`src/rtl/rf_pkg.sv`:
```
// Shared widths, FSM encoding and clear-sequence bounds for the register-file
// write arbiter.
package rf_pkg;

    localparam int AW = 5;
    localparam int DW = 32;

    localparam logic [AW-1:0] CLEAR_FIRST = 5'd1;
    localparam logic [AW-1:0] CLEAR_LAST  = 5'd31;

    typedef enum logic {
        CLEAR = 1'b0,
        RUN   = 1'b1
    } state_t;

endpackage

```
`src/rtl/rf_write_arbiter_if.sv`:
```
// Two writeback requesters (ALU = 0, load = 1) with valid/ready handshakes
// toward the register-file write arbiter.
interface rf_write_arbiter_if;
    import rf_pkg::*;

    logic          req0_valid;
    logic [AW-1:0] req0_addr;
    logic [DW-1:0] req0_data;
    logic          req0_ready;

    logic          req1_valid;
    logic [AW-1:0] req1_addr;
    logic [DW-1:0] req1_data;
    logic          req1_ready;

    modport master (
        output req0_valid, req0_addr, req0_data,
        output req1_valid, req1_addr, req1_data,
        input  req0_ready, req1_ready
    );

    modport slave (
        input  req0_valid, req0_addr, req0_data,
        input  req1_valid, req1_addr, req1_data,
        output req0_ready, req1_ready
    );

endinterface

```
`src/rtl/rr_arb2.sv`:
```
// Two-way round-robin grant: a lone requester wins; on a conflict the side
// that did not win last time wins. Grants are one-hot or all-zero.
module rr_arb2 (
    input  logic valid0,
    input  logic valid1,
    input  logic last_grant,
    output logic grant0,
    output logic grant1
);

    // Combinational grant decode from the current valids and last winner.
    always_comb begin
        grant0 = 1'b0;
        grant1 = 1'b0;
        case ({valid1, valid0})
            2'b01: grant0 = 1'b1;
            2'b10: grant1 = 1'b1;
            2'b11: begin
                if (last_grant) begin
                    grant0 = 1'b1;
                end else begin
                    grant1 = 1'b1;
                end
            end
            default: begin
                grant0 = 1'b0;
                grant1 = 1'b0;
            end
        endcase
    end

endmodule

```
`src/rtl/rf_write_arbiter.sv`:
```
// Register-file write-port arbiter: optionally zeroes x1..x31 after reset, then
// merges the ALU and load writebacks onto the single registered write port.
module rf_write_arbiter
    import rf_pkg::*;
#(
    parameter bit CLEAR_ON_RESET = 1'b1
) (
    input  logic                clk,
    input  logic                rst,
    rf_write_arbiter_if.slave   req,
    output logic [AW-1:0]       A3,
    output logic [DW-1:0]       WD3,
    output logic                WE3,
    output logic                init_done
);

    state_t        state_r,  state_nxt_s;
    logic [AW-1:0] cnt_r,    cnt_nxt_s;
    logic          last_grant_r, last_grant_nxt_s;
    logic [AW-1:0] a3_r,     a3_nxt_s;
    logic [DW-1:0] wd3_r,    wd3_nxt_s;
    logic          we3_r,    we3_nxt_s;
    logic          run_s;
    logic          grant0_s, grant1_s;
    logic          xfer0_s,  xfer1_s;

    assign run_s = (state_r == RUN);

    // Arbitration is only enabled in RUN, so CLEAR never hands out a ready.
    rr_arb2 u_rr_arb2 (
        .valid0     (req.req0_valid & run_s),
        .valid1     (req.req1_valid & run_s),
        .last_grant (last_grant_r),
        .grant0     (grant0_s),
        .grant1     (grant1_s)
    );

    assign req.req0_ready = grant0_s;
    assign req.req1_ready = grant1_s;
    assign xfer0_s        = req.req0_valid & grant0_s;
    assign xfer1_s        = req.req1_valid & grant1_s;

    // Next-state and next write-port values; A3/WD3 hold when nothing transfers.
    always_comb begin
        state_nxt_s      = state_r;
        cnt_nxt_s        = cnt_r;
        last_grant_nxt_s = last_grant_r;
        a3_nxt_s         = a3_r;
        wd3_nxt_s        = wd3_r;
        we3_nxt_s        = 1'b0;
        case (state_r)
            CLEAR: begin
                a3_nxt_s  = cnt_r;
                wd3_nxt_s = {DW{1'b0}};
                we3_nxt_s = 1'b1;
                cnt_nxt_s = cnt_r + 5'd1;
                if (cnt_r == CLEAR_LAST) begin
                    state_nxt_s = RUN;
                end else begin
                    state_nxt_s = CLEAR;
                end
            end
            RUN: begin
                // x0 writes are accepted but never enabled toward the file.
                if (xfer0_s) begin
                    a3_nxt_s         = req.req0_addr;
                    wd3_nxt_s        = req.req0_data;
                    we3_nxt_s        = (req.req0_addr != {AW{1'b0}});
                    last_grant_nxt_s = 1'b0;
                end else if (xfer1_s) begin
                    a3_nxt_s         = req.req1_addr;
                    wd3_nxt_s        = req.req1_data;
                    we3_nxt_s        = (req.req1_addr != {AW{1'b0}});
                    last_grant_nxt_s = 1'b1;
                end else begin
                    we3_nxt_s = 1'b0;
                end
            end
            default: begin
                state_nxt_s = CLEAR;
                cnt_nxt_s   = CLEAR_FIRST;
            end
        endcase
    end

    // FSM state register.
    always_ff @(posedge clk) begin
        if (rst) begin
            state_r <= CLEAR_ON_RESET ? CLEAR : RUN;
        end else begin
            state_r <= state_nxt_s;
        end
    end

    // Clear counter, round-robin history and registered write port.
    always_ff @(posedge clk) begin
        if (rst) begin
            cnt_r        <= CLEAR_FIRST;
            last_grant_r <= 1'b1;
            a3_r         <= {AW{1'b0}};
            wd3_r        <= {DW{1'b0}};
            we3_r        <= 1'b0;
        end else begin
            cnt_r        <= cnt_nxt_s;
            last_grant_r <= last_grant_nxt_s;
            a3_r         <= a3_nxt_s;
            wd3_r        <= wd3_nxt_s;
            we3_r        <= we3_nxt_s;
        end
    end

    assign A3        = a3_r;
    assign WD3       = wd3_r;
    assign WE3       = we3_r;
    assign init_done = run_s;

endmodule

```
`src/flat_wrapper.sv`:
```
// flat-port wrapper written by rule: the top's interface ports become plain ports
module rf_write_arbiter_flat import rf_pkg::*;
#(
    parameter bit CLEAR_ON_RESET = 1'b1
)
  (clk, rst, A3, WD3, WE3, init_done, req_req0_valid, req_req0_addr, req_req0_data, req_req1_valid, req_req1_addr, req_req1_data, req_req0_ready, req_req1_ready);
  rf_write_arbiter_if req_i ();
  input  logic clk;
  input  logic rst;
  output logic [AW-1:0] A3;
  output logic [DW-1:0] WD3;
  output logic WE3;
  output logic init_done;
  input wire logic [$bits(req_i.req0_valid)-1:0] req_req0_valid;
  input wire logic [$bits(req_i.req0_addr)-1:0] req_req0_addr;
  input wire logic [$bits(req_i.req0_data)-1:0] req_req0_data;
  input wire logic [$bits(req_i.req1_valid)-1:0] req_req1_valid;
  input wire logic [$bits(req_i.req1_addr)-1:0] req_req1_addr;
  input wire logic [$bits(req_i.req1_data)-1:0] req_req1_data;
  output wire logic [$bits(req_i.req0_ready)-1:0] req_req0_ready;
  output wire logic [$bits(req_i.req1_ready)-1:0] req_req1_ready;
  assign req_i.req0_valid = req_req0_valid;
  assign req_i.req0_addr = req_req0_addr;
  assign req_i.req0_data = req_req0_data;
  assign req_i.req1_valid = req_req1_valid;
  assign req_i.req1_addr = req_req1_addr;
  assign req_i.req1_data = req_req1_data;
  assign req_req0_ready = req_i.req0_ready;
  assign req_req1_ready = req_i.req1_ready;
  rf_write_arbiter #(.CLEAR_ON_RESET(CLEAR_ON_RESET)) u_core (.clk(clk), .rst(rst), .req(req_i), .A3(A3), .WD3(WD3), .WE3(WE3), .init_done(init_done));
endmodule
```
`config.mk`:
```
export PLATFORM = ihp-sg13g2
export DESIGN_NAME = rf_write_arbiter_flat
export DESIGN_NICKNAME = d
export VERILOG_FILES = /design/src/rtl/rf_pkg.sv /design/src/rtl/rf_write_arbiter_if.sv /design/src/rtl/rr_arb2.sv /design/src/rtl/rf_write_arbiter.sv /design/src/flat_wrapper.sv
export SDC_FILE = /design/constraint.sdc
export NUM_CORES = 1
export LEC_CHECK = 0
export ABC_AREA = 0
export BUFFER_PORTS_ARGS = -buffer_cell sg13g2_buf_1
export CAP_MARGIN = 30
export CORE_ASPECT_RATIO = 2
export CORE_MARGIN = 17
export CORE_UTILIZATION = 45
export CTS_BUF_LIST = sg13g2_buf_4 sg13g2_buf_8
export DETAILED_ROUTE_END_ITERATION = 7
export GPL_TIMING_DRIVEN = 0
export PLACE_DENSITY = 0.77
export RECOVER_POWER = 50
export SKIP_LAST_GASP = 1
export SYNTH_ARGS = -nofsm -noshare
export SYNTH_HDL_FRONTEND = slang
export SYNTH_SLANG_ARGS = --single-unit
```
`constraint.sdc`:
```
create_clock -name clk -period 0.9 [get_ports clk]
set_input_delay 0.09 -clock clk [delete_from_list [all_inputs] [get_ports clk]]
set_output_delay 0.09 -clock clk [all_outputs]
set_load 0.01 [all_outputs]
```
==> impl_metrics.yaml, run 1 <==
synth:
  synth_cell_types: 29
  synth_common_cells: "dfrbpq_1, a21o_1, and2_1"
  ys_seq_area_share_pct: 49.7
  yosysWarnings: 1
  yosys.area.top_type: "dfrbpq_1"
  synthTopCellsByArea: "dfrbpq_1, mux2_1, a21o_1, and2_1, buf_16"
  synth_top_cell_area_share_pct: 49.7
  syn-cell-area_um2: 4430
  syn_area_per_cell_um2: 20.2
  synthCells: 219
  ys_seq_elements: 45
  synth_flop_cell: "dfrbpq_1"
  synth_most_common_cell: "dfrbpq_1"
setup_path:
  cp_max_fo: 8
  end_kind: "flip-flop"
  crit_arrival_ns: 1.16
  r2r-start: "u_core.last_grant_r"
  critPathKind: "flip-flop to flip-flop"
  setup.worst_path.start_class: "flip-flop"
  crit_required_ns: 1.03
  crit_start: "u_core.last_grant_r"
global_route:
  grt_usage_pct: 8.61
  grt-ovfl-total: 0
  grt_pass1_wl_mm: 16.5
  grt_antenna_before_repair: 0
  grt_max_degree: 9
  grt_pass1_vias: 2193
cts:
  numCtsBuffers: 9
  hold_buffers: 0
  cts-root-buf: "buf_4"
  cts-htree-levels: 3
  cts_sinks: 45
  cts_buffer_depth: 2
  clk_latency_ns: 0.24
  clk_pin_slew_worst_paths_ns: 0.05
  cts_tree: "built"
die:
  rows: 36
  tap_cells: 0
  start_util_pct: 46.8
  io_pins: 119
  die_area_um2: 18200
  die_w_um: 104
  die_h_um: 174
  core_um2: 9470
sta:
  fin_skew_ns: 0.00340
  fin_crit_sh_pct: 115
  whs_ns: 0.0477
  slew_violations: 0
  hold_violations: 0
  fanout_violations: 0
  max_slew_margin_pct: 92.3
  tightest_slew_ns: 0.194
  post-route-min-period_ns: 1.03
  setup_slack_ns: -0.134
  rsz0062_at_grt: "true"
  setup-violations-final: 39
  fmax_ghz: 0.967
place:
  portBuffers: 118
  dp_cells: 394
  place_ws_ns: -0.849
  place_congestion: 0.554
  dp.final_hpwl_mm: 8.74
flow_run:
  drv_cap: 0
route:
  dr_wl_metal4_um: 282
  drt-pass1-iter-count: 4
  wire_per_inst_um: 25.0
  viasPerCell: 4.97
  wirelength_mm: 10.8
  routed-wl-metal3_mm: 3.43
  wl_metal2_mm: 7.11
  ant_nets: 0
  drc: 0
  first_iter_violations: 162
  num_vias: 2149
worst_hold_path:
  hp-class: "input pin to flip-flop"
  hp-start: "req_req1_data[6]"
final_layout:
  post-route-util_pct: 67.8
  num_antenna_cells: 0
  fin_nets: 505
  final_cells: 432
  syn2layout_area_growth_pct: 44.7
  drive_above_1_share_pct: 13.2
pwr:
  irDropWorstVdd_uv: 6580
  cellPowerDensity_nw_per_um2: 620
  leakage_nw: 232
run_status:
  outcome: "complete, but fails checks"
  violations: "setup timing"
-- critical path: stages (launching register included) --
cell and delay (ns):
dfrbpq_2 0.19, nand2b_1 0.07, and2_2 0.14, buf_16 0.10, buf_16 0.07, buf_16 0.07, mux2_1 0.17, a21o_1 0.11
-- logic make-up after synthesis --
group	share of synthesized area, %
simple gates	13.0
flops	49.7
compound gates	14.4
mux	13.3
xor+xnor	1.31
other cells	0.164
buf+inv	8.06
-- path summary, 6_finish.rpt --
kind | slack, ns | cells after the start | endpoint
worst min register to register | 0.33 | 2 | u_core.cnt_r[4]
worst max register to register | -0.13 | 7 | u_core.WD3[0]
worst max-delay path | -0.13 | 7 | u_core.WD3[0]
worst min-delay path | 0.05 | 3 | u_core.WD3[6]
-- layout make-up --
cell class | instances | area (µm²)
multi-input cells | 152 | 1890
tie cells | 45 | 327
plain buffers | 11 | 287
flip-flops and latches | 45 | 2210
repair buffers | 156 | 1500
inverters | 7 | 43.5
fillers | 489 | 3050
clock buffers | 9 | 131
clock inverters | 7 | 38.1
-- flip-flops by register name, summed over array words and instances, names as in the netlist --
signal / flops
u_core.WD3: 32
u_core.A3: 5
u_core.cnt_r: 5
u_core.WE3: 1
u_core.init_done: 1
u_core.last_grant_r: 1
-- cells in the final DEF (no fill, tap or decap) --
| cell type | Yosys | final |
|---|---|---|
| nand3b_1 | 1 | 1 |
| nand2b_2 | 0 | 1 |
| and2_2 | 1 | 2 |
| nor4_1 | 2 | 2 |
| buf_4 | 0 | 11 |
| inv_4 | 0 | 1 |
| dfrbpq_1 | 45 | 43 |
| mux2_2 | 6 | 6 |
| a221oi_1 | 5 | 5 |
| nand2b_1 | 4 | 3 |
| a21o_1 | 34 | 34 |
| buf_2 | 0 | 8 |
| nor2b_2 | 1 | 2 |
| a22oi_1 | 4 | 4 |
| buf_8 | 4 | 10 |
| nand3_1 | 2 | 2 |
| nor2b_1 | 3 | 2 |
| buf_16 | 4 | 10 |
| o21ai_1 | 4 | 4 |
| inv_1 | 7 | 13 |
| buf_1 | 6 | 137 |
| a21oi_1 | 6 | 5 |
| nor2_2 | 2 | 3 |
| nand4_1 | 1 | 1 |
| tiehi | 1 | 45 |
| and3_1 | 1 | 1 |
| dfrbpq_2 | 0 | 2 |
| or4_1 | 1 | 1 |
| xnor2_1 | 2 | 2 |
| and2_1 | 32 | 31 |
| nor2_1 | 9 | 8 |
| nand2_1 | 3 | 3 |
| mux2_1 | 26 | 26 |
| a21oi_2 | 0 | 1 |
| xor2_1 | 2 | 2 |
-- what timing repair did --
action,in CTS,in global routing
pin swaps,30,13
resized for setup,55,5
setup buffers,21,4
endpoints found under the hold margin,0,0
endpoints found under the setup margin,45,42
-- through the flow --
stage | total power [mW] | instance area (µm²) | TNS (ns)
detailed placement | 3.11 | 5710 | -25.26
global placement | 3.09 | 5610 | -4.52
CTS | 4.00 | 6370 | -4.04
global route | 4.13 | 6420 | -5.75
floorplan | 2.98 | 4760 | -0.310
finish | 3.98 | 6420 | -3.97
-- report_power, final --
group          total [mW]  switching [mW]  internal, mW
combinational       0.385           0.155         0.230
sequential           2.74          0.0164          2.72
clock               0.859           0.468         0.391
-- metal layers --
metal   up-vias  GRT usage, %  share of wire [%]
Metal5        -             0                  0
Metal3       45          9.37                 32
Metal2      929          26.9                 66
Metal4        0         0.288                2.6
Metal1     1175             -                  -
Note: power is estimated with default switching activity, not from simulation.
==> inputs of run 2 (changes only) <==
--- a/config.mk
+++ b/config.mk
@@ -16,6 +16,7 @@
 export GPL_TIMING_DRIVEN = 0
 export PLACE_DENSITY = 0.77
 export RECOVER_POWER = 50
+export SKIP_CTS_REPAIR_TIMING = 1
 export SKIP_LAST_GASP = 1
 export SYNTH_ARGS = -nofsm -noshare
 export SYNTH_HDL_FRONTEND = slang
==> impl_metrics.yaml, run 2 (synthesis gave the netlist of run 1 again) <==
route:
  num_vias: 2189
  ant_nets: 0
  viasPerCell: 5.04
  first_iter_violations: 108
  drt-pass1-iter-count: 4
  drc: 0
  wire_per_inst_um: 25.2
  wirelength_mm: 10.9
sta:
  max_slew_margin_pct: 92.3
  whs_ns: 0.0477
  tightest_slew_ns: 0.193
  fin_skew_ns: 0.00347
  fin_crit_sh_pct: 118
  setup_slack_ns: -0.162
  setup-violations-final: 39
  rsz0062_at_grt: "true"
  fanout_violations: 0
  post-route-min-period_ns: 1.06
  fmax_ghz: 0.942
  hold_violations: 0
  slew_violations: 0
setup_path:
  crit_arrival_ns: 1.19
  end_kind: "flip-flop"
  crit_required_ns: 1.02
  setup.worst_path.start_class: "flip-flop"
  cp_max_fo: 8
  critPathKind: "flip-flop to flip-flop"
final_layout:
  num_antenna_cells: 0
  seq_area_um2: 2210
  largest_reg_flops: 32
  syn2layout_area_growth_pct: 47.4
  fillers: 469
  final_cell_mix: "buf_1, tiehi, dfrbpq_1"
  final_common_cell: "buf_1"
  drive_above_1_share_pct: 14.1
  multi_input_area_um2: 1890
  fin_nets: 507
pwr:
  cellPowerDensity_nw_per_um2: 612
  leakage_nw: 230
  irDropWorstVdd_uv: 5280
cts:
  cts-root-buf: "buf_4"
  cts-htree-levels: 3
  cts_buffer_depth: 2
  cts_tree: "built"
  cts_sinks: 45
  clk_pin_slew_worst_paths_ns: 0.05
  numCtsBuffers: 9
  clk_latency_ns: 0.23
die:
  die_area_um2: 18200
  start_util_pct: 46.8
  rows: 36
  die_w_um: 104
  core_um2: 9470
  io_pins: 119
  die_h_um: 174
  tap_cells: 0
place:
  portBuffers: 118
  dp.final_hpwl_mm: 8.74
  place_congestion: 0.554
  place_ws_ns: -0.849
run_status:
  outcome: "complete, but fails checks"
  violations: "setup timing"
global_route:
  grt_usage_pct: 8.25
  grt-ovfl-total: 0
  grt_antenna_before_repair: 0
  grt_pass1_wl_mm: 15.8
  grt_pass1_vias: 2096
  grt_max_degree: 9
worst_hold_path:
  hp-class: "input pin to flip-flop"
flow_run:
  drv_cap: 0
run 2: where the power goes:
group	switching, mW	internal, mW
sequential	0.0167	2.72
combinational	0.156	0.242
clock	0.475	0.391
run 2: critical path, cell delays in order, from the launching register on:
cell	delay, ns
dfrbpq_2	0.20
nand2b_1	0.07
and2_2	0.14
buf_16	0.10
buf_16	0.07
buf_16	0.07
mux2_1	0.17
a21o_1	0.12
run 2: cell type report:
cell class / count / share of cell area, %
clock buffer: 9 / 2.00
timing repair buffer: 157 / 24.2
tie: 45 / 5.00
sequential: 45 / 33.8
buffer: 12 / 4.75
clock inverter: 7 / 0.583
multi-input combinational: 152 / 28.9
inverter: 7 / 0.777
run 2: final timing paths:
| path | from | endpoint | slack, ns | depth (start not counted) |
|---|---|---|---|---|
| max reg2reg | u_core.last_grant_r | u_core.WD3[0] | -0.16 | 7 |
| max | u_core.last_grant_r | u_core.WD3[0] | -0.16 | 7 |
| min reg2reg | u_core.cnt_r[4] | u_core.cnt_r[4] | 0.33 | 2 |
| min | req_req1_data[6] | u_core.WD3[6] | 0.05 | 3 |
run 2: metrics by stage:
step / total power [mW] / setup TNS (ns) / util [%] / instances / area (µm²)
after global routing: 4.14 / -6.38 / 69.0 / 434 / 6540
after global placement: 3.09 / -4.52 / 59.3 / 381 / 5610
after detailed placement: 3.11 / -25.26 / 60.2 / 394 / 5710
final: 4.00 / -4.31 / 69.0 / 434 / 6540
after floorplan: 2.98 / -0.310 / - / 263 / 4760
after CTS: 3.96 / -26.08 / 62.0 / 410 / 5880
run 2: layer usage:
layer	share of wire (%)	wire length, µm	vias to the layer above	GRT usage, %
Metal4	2.6	282	0	0.157
Metal2	64	7040	960	25.6
Metal1	-	-	1176	-
Metal3	33	3600	53	9.27
Metal5	0	0	-	0
==> inputs of run 3 (changes only) <==
--- a/config.mk
+++ b/config.mk
@@ -14,6 +14,7 @@
 export CTS_BUF_LIST = sg13g2_buf_4 sg13g2_buf_8
 export DETAILED_ROUTE_END_ITERATION = 7
 export GPL_TIMING_DRIVEN = 0
+export MAX_ROUTING_LAYER = Metal4
 export PLACE_DENSITY = 0.77
 export RECOVER_POWER = 50
 export SKIP_CTS_REPAIR_TIMING = 1
==> impl_metrics.yaml, run 3 (synthesis gave the netlist of run 1 again) <==
run_status:
  outcome: "complete, but fails checks"
  violations: "setup timing"
flow_run:
  drv_cap: 0
final_layout:
  final_cells: 433
  drive_above_1_share_pct: 14.1
  fin_nets: 506
  syn2layout_area_growth_pct: 47.2
  final_cell_mix: "buf_1, tiehi, dfrbpq_1"
  largest_reg_flops: 32
  final_common_cell: "buf_1"
  num_antenna_cells: 0
sta:
  fin_skew_ns: 0.00303
  hold_violations: 0
  final.setup.tns_ns: -4.46
  fmax_ghz: 0.938
  setup_slack_ns: -0.166
  tightest_slew_ns: 0.203
  fin_crit_sh_pct: 118
  post-route-min-period_ns: 1.07
  rsz0062_at_grt: "true"
  max_slew_margin_pct: 91.9
  slew_violations: 0
  setup-violations-final: 39
  fanout_violations: 0
route:
  wirelength_mm: 11.0
  viasPerCell: 5.03
  num_vias: 2176
  ant_nets: 0
  wire_per_inst_um: 25.3
  first_iter_violations: 129
  drc: 0
  drt-pass1-iter-count: 4
cts:
  cts-root-buf: "buf_4"
  numCtsBuffers: 9
  clk_latency_ns: 0.24
  cts_buffer_depth: 2
  cts-htree-levels: 3
  clk_pin_slew_worst_paths_ns: 0.05
  cts_tree: "built"
  cts_sinks: 45
setup_path:
  cp_max_fo: 8
  crit_required_ns: 1.03
  crit_path_cell_trace: "nand2b_1 -> and2_2 -> buf_16 -> buf_16 -> buf_16 -> mux2_1 -> a21o_1"
  max_stage_delay_ns: 0.20
  critPathKind: "flip-flop to flip-flop"
  end_kind: "flip-flop"
  setup.worst_path.start_class: "flip-flop"
  cp_top_family: "buffers and inverters"
  reg2reg_slack_ns: -0.17
  crit_arrival_ns: 1.19
  timing.rr.end: "u_core.WD3[0]"
  r2r-start: "u_core.last_grant_r"
  worst_path_most_repeated_cell: "buf_16"
  reg2reg_depth: 7
  crit_path_top_delay_cell: "dfrbpq_2"
  cp_num_buf_inv: 3
  crit_start: "u_core.last_grant_r"
global_route:
  grt_usage_pct: 11.4
  grt_pass1_wl_mm: 15.8
  grt-ovfl-total: 0
  grt_max_degree: 9
  grt_antenna_before_repair: 0
  grt_pass1_vias: 2122
place:
  portBuffers: 118
  place_congestion: 0.700
  dp_cells: 394
  place_ws_ns: -0.849
  dp.final_hpwl_mm: 8.74
die:
  core_um2: 9470
  tap_cells: 0
  start_util_pct: 46.8
  die_w_um: 104
  io_pins: 119
  die_h_um: 174
  die_area_um2: 18200
  rows: 36
worst_hold_path:
  hp-start: "req_req1_data[6]"
  hp-class: "input pin to flip-flop"
  whs_path_depth: 3
  hold_end: "u_core.WD3[6]"
pwr:
  cellPowerDensity_nw_per_um2: 612
  leakage_nw: 230
  irDropWorstVdd_uv: 5280
run 3: cell types whose count changed in the layout (fill, tap and decap cells not counted), sizes merged:
cell / before / now
buf: 178 / 177
run 3: worst max-delay path by stage:
stage / end / cells after the start
after floorplan: u_core.WD3[0] / 6
after global placement: u_core.WD3[1] / 6
after detailed placement: u_core.WD3[14] / 8
after CTS: u_core.WD3[21] / 8
after global routing: u_core.WD3[0] / 7
final: u_core.WD3[0] / 7
run 3: per-layer routing:
metal   share of wire, %  routed length [µm]  vias up  GRT usage [%]
Metal5                 0                   0        -              -
Metal4               1.8                 202        0          0.157
Metal1                 -                   -     1175              -
Metal3                33                3610       40           9.23
Metal2                65                7160      961           25.6
run 3: where the power goes:
part,total (mW),switching [mW],internal (mW)
clock,0.861,0.470,0.391
sequential,2.74,0.0168,2.72
combinational,0.398,0.156,0.242
run 3: layout make-up:
type | instances | area [µm²]
clock inverters | 7 | 38.1
multi-input cells | 152 | 1890
tie cells | 45 | 327
repair buffers | 156 | 1570
inverters | 7 | 50.8
fillers | 472 | 2940
clock buffers | 9 | 131
plain buffers | 12 | 310
flip-flops and latches | 45 | 2210
run 3: worst min-delay path, cell delays in order:
cell and delay, ns:
buf_1 0.05, nor2b_1 0.06, nor4_1 0.05
run 3: through the flow:
step           cell area, µm²  hold slack (ns)  utilization [%]  power [mW]
6_report                 6530           0.0458             68.9        4.00
5_1_grt                  6530           0.0381             68.9        4.14
4_1_cts                  5880           0.0365             62.0        3.96
3_5_place_dp             5710            0.291             60.2        3.11
3_3_place_gp             5610            0.278             59.3        3.09
2_1_floorplan            4760            0.146                -        2.98
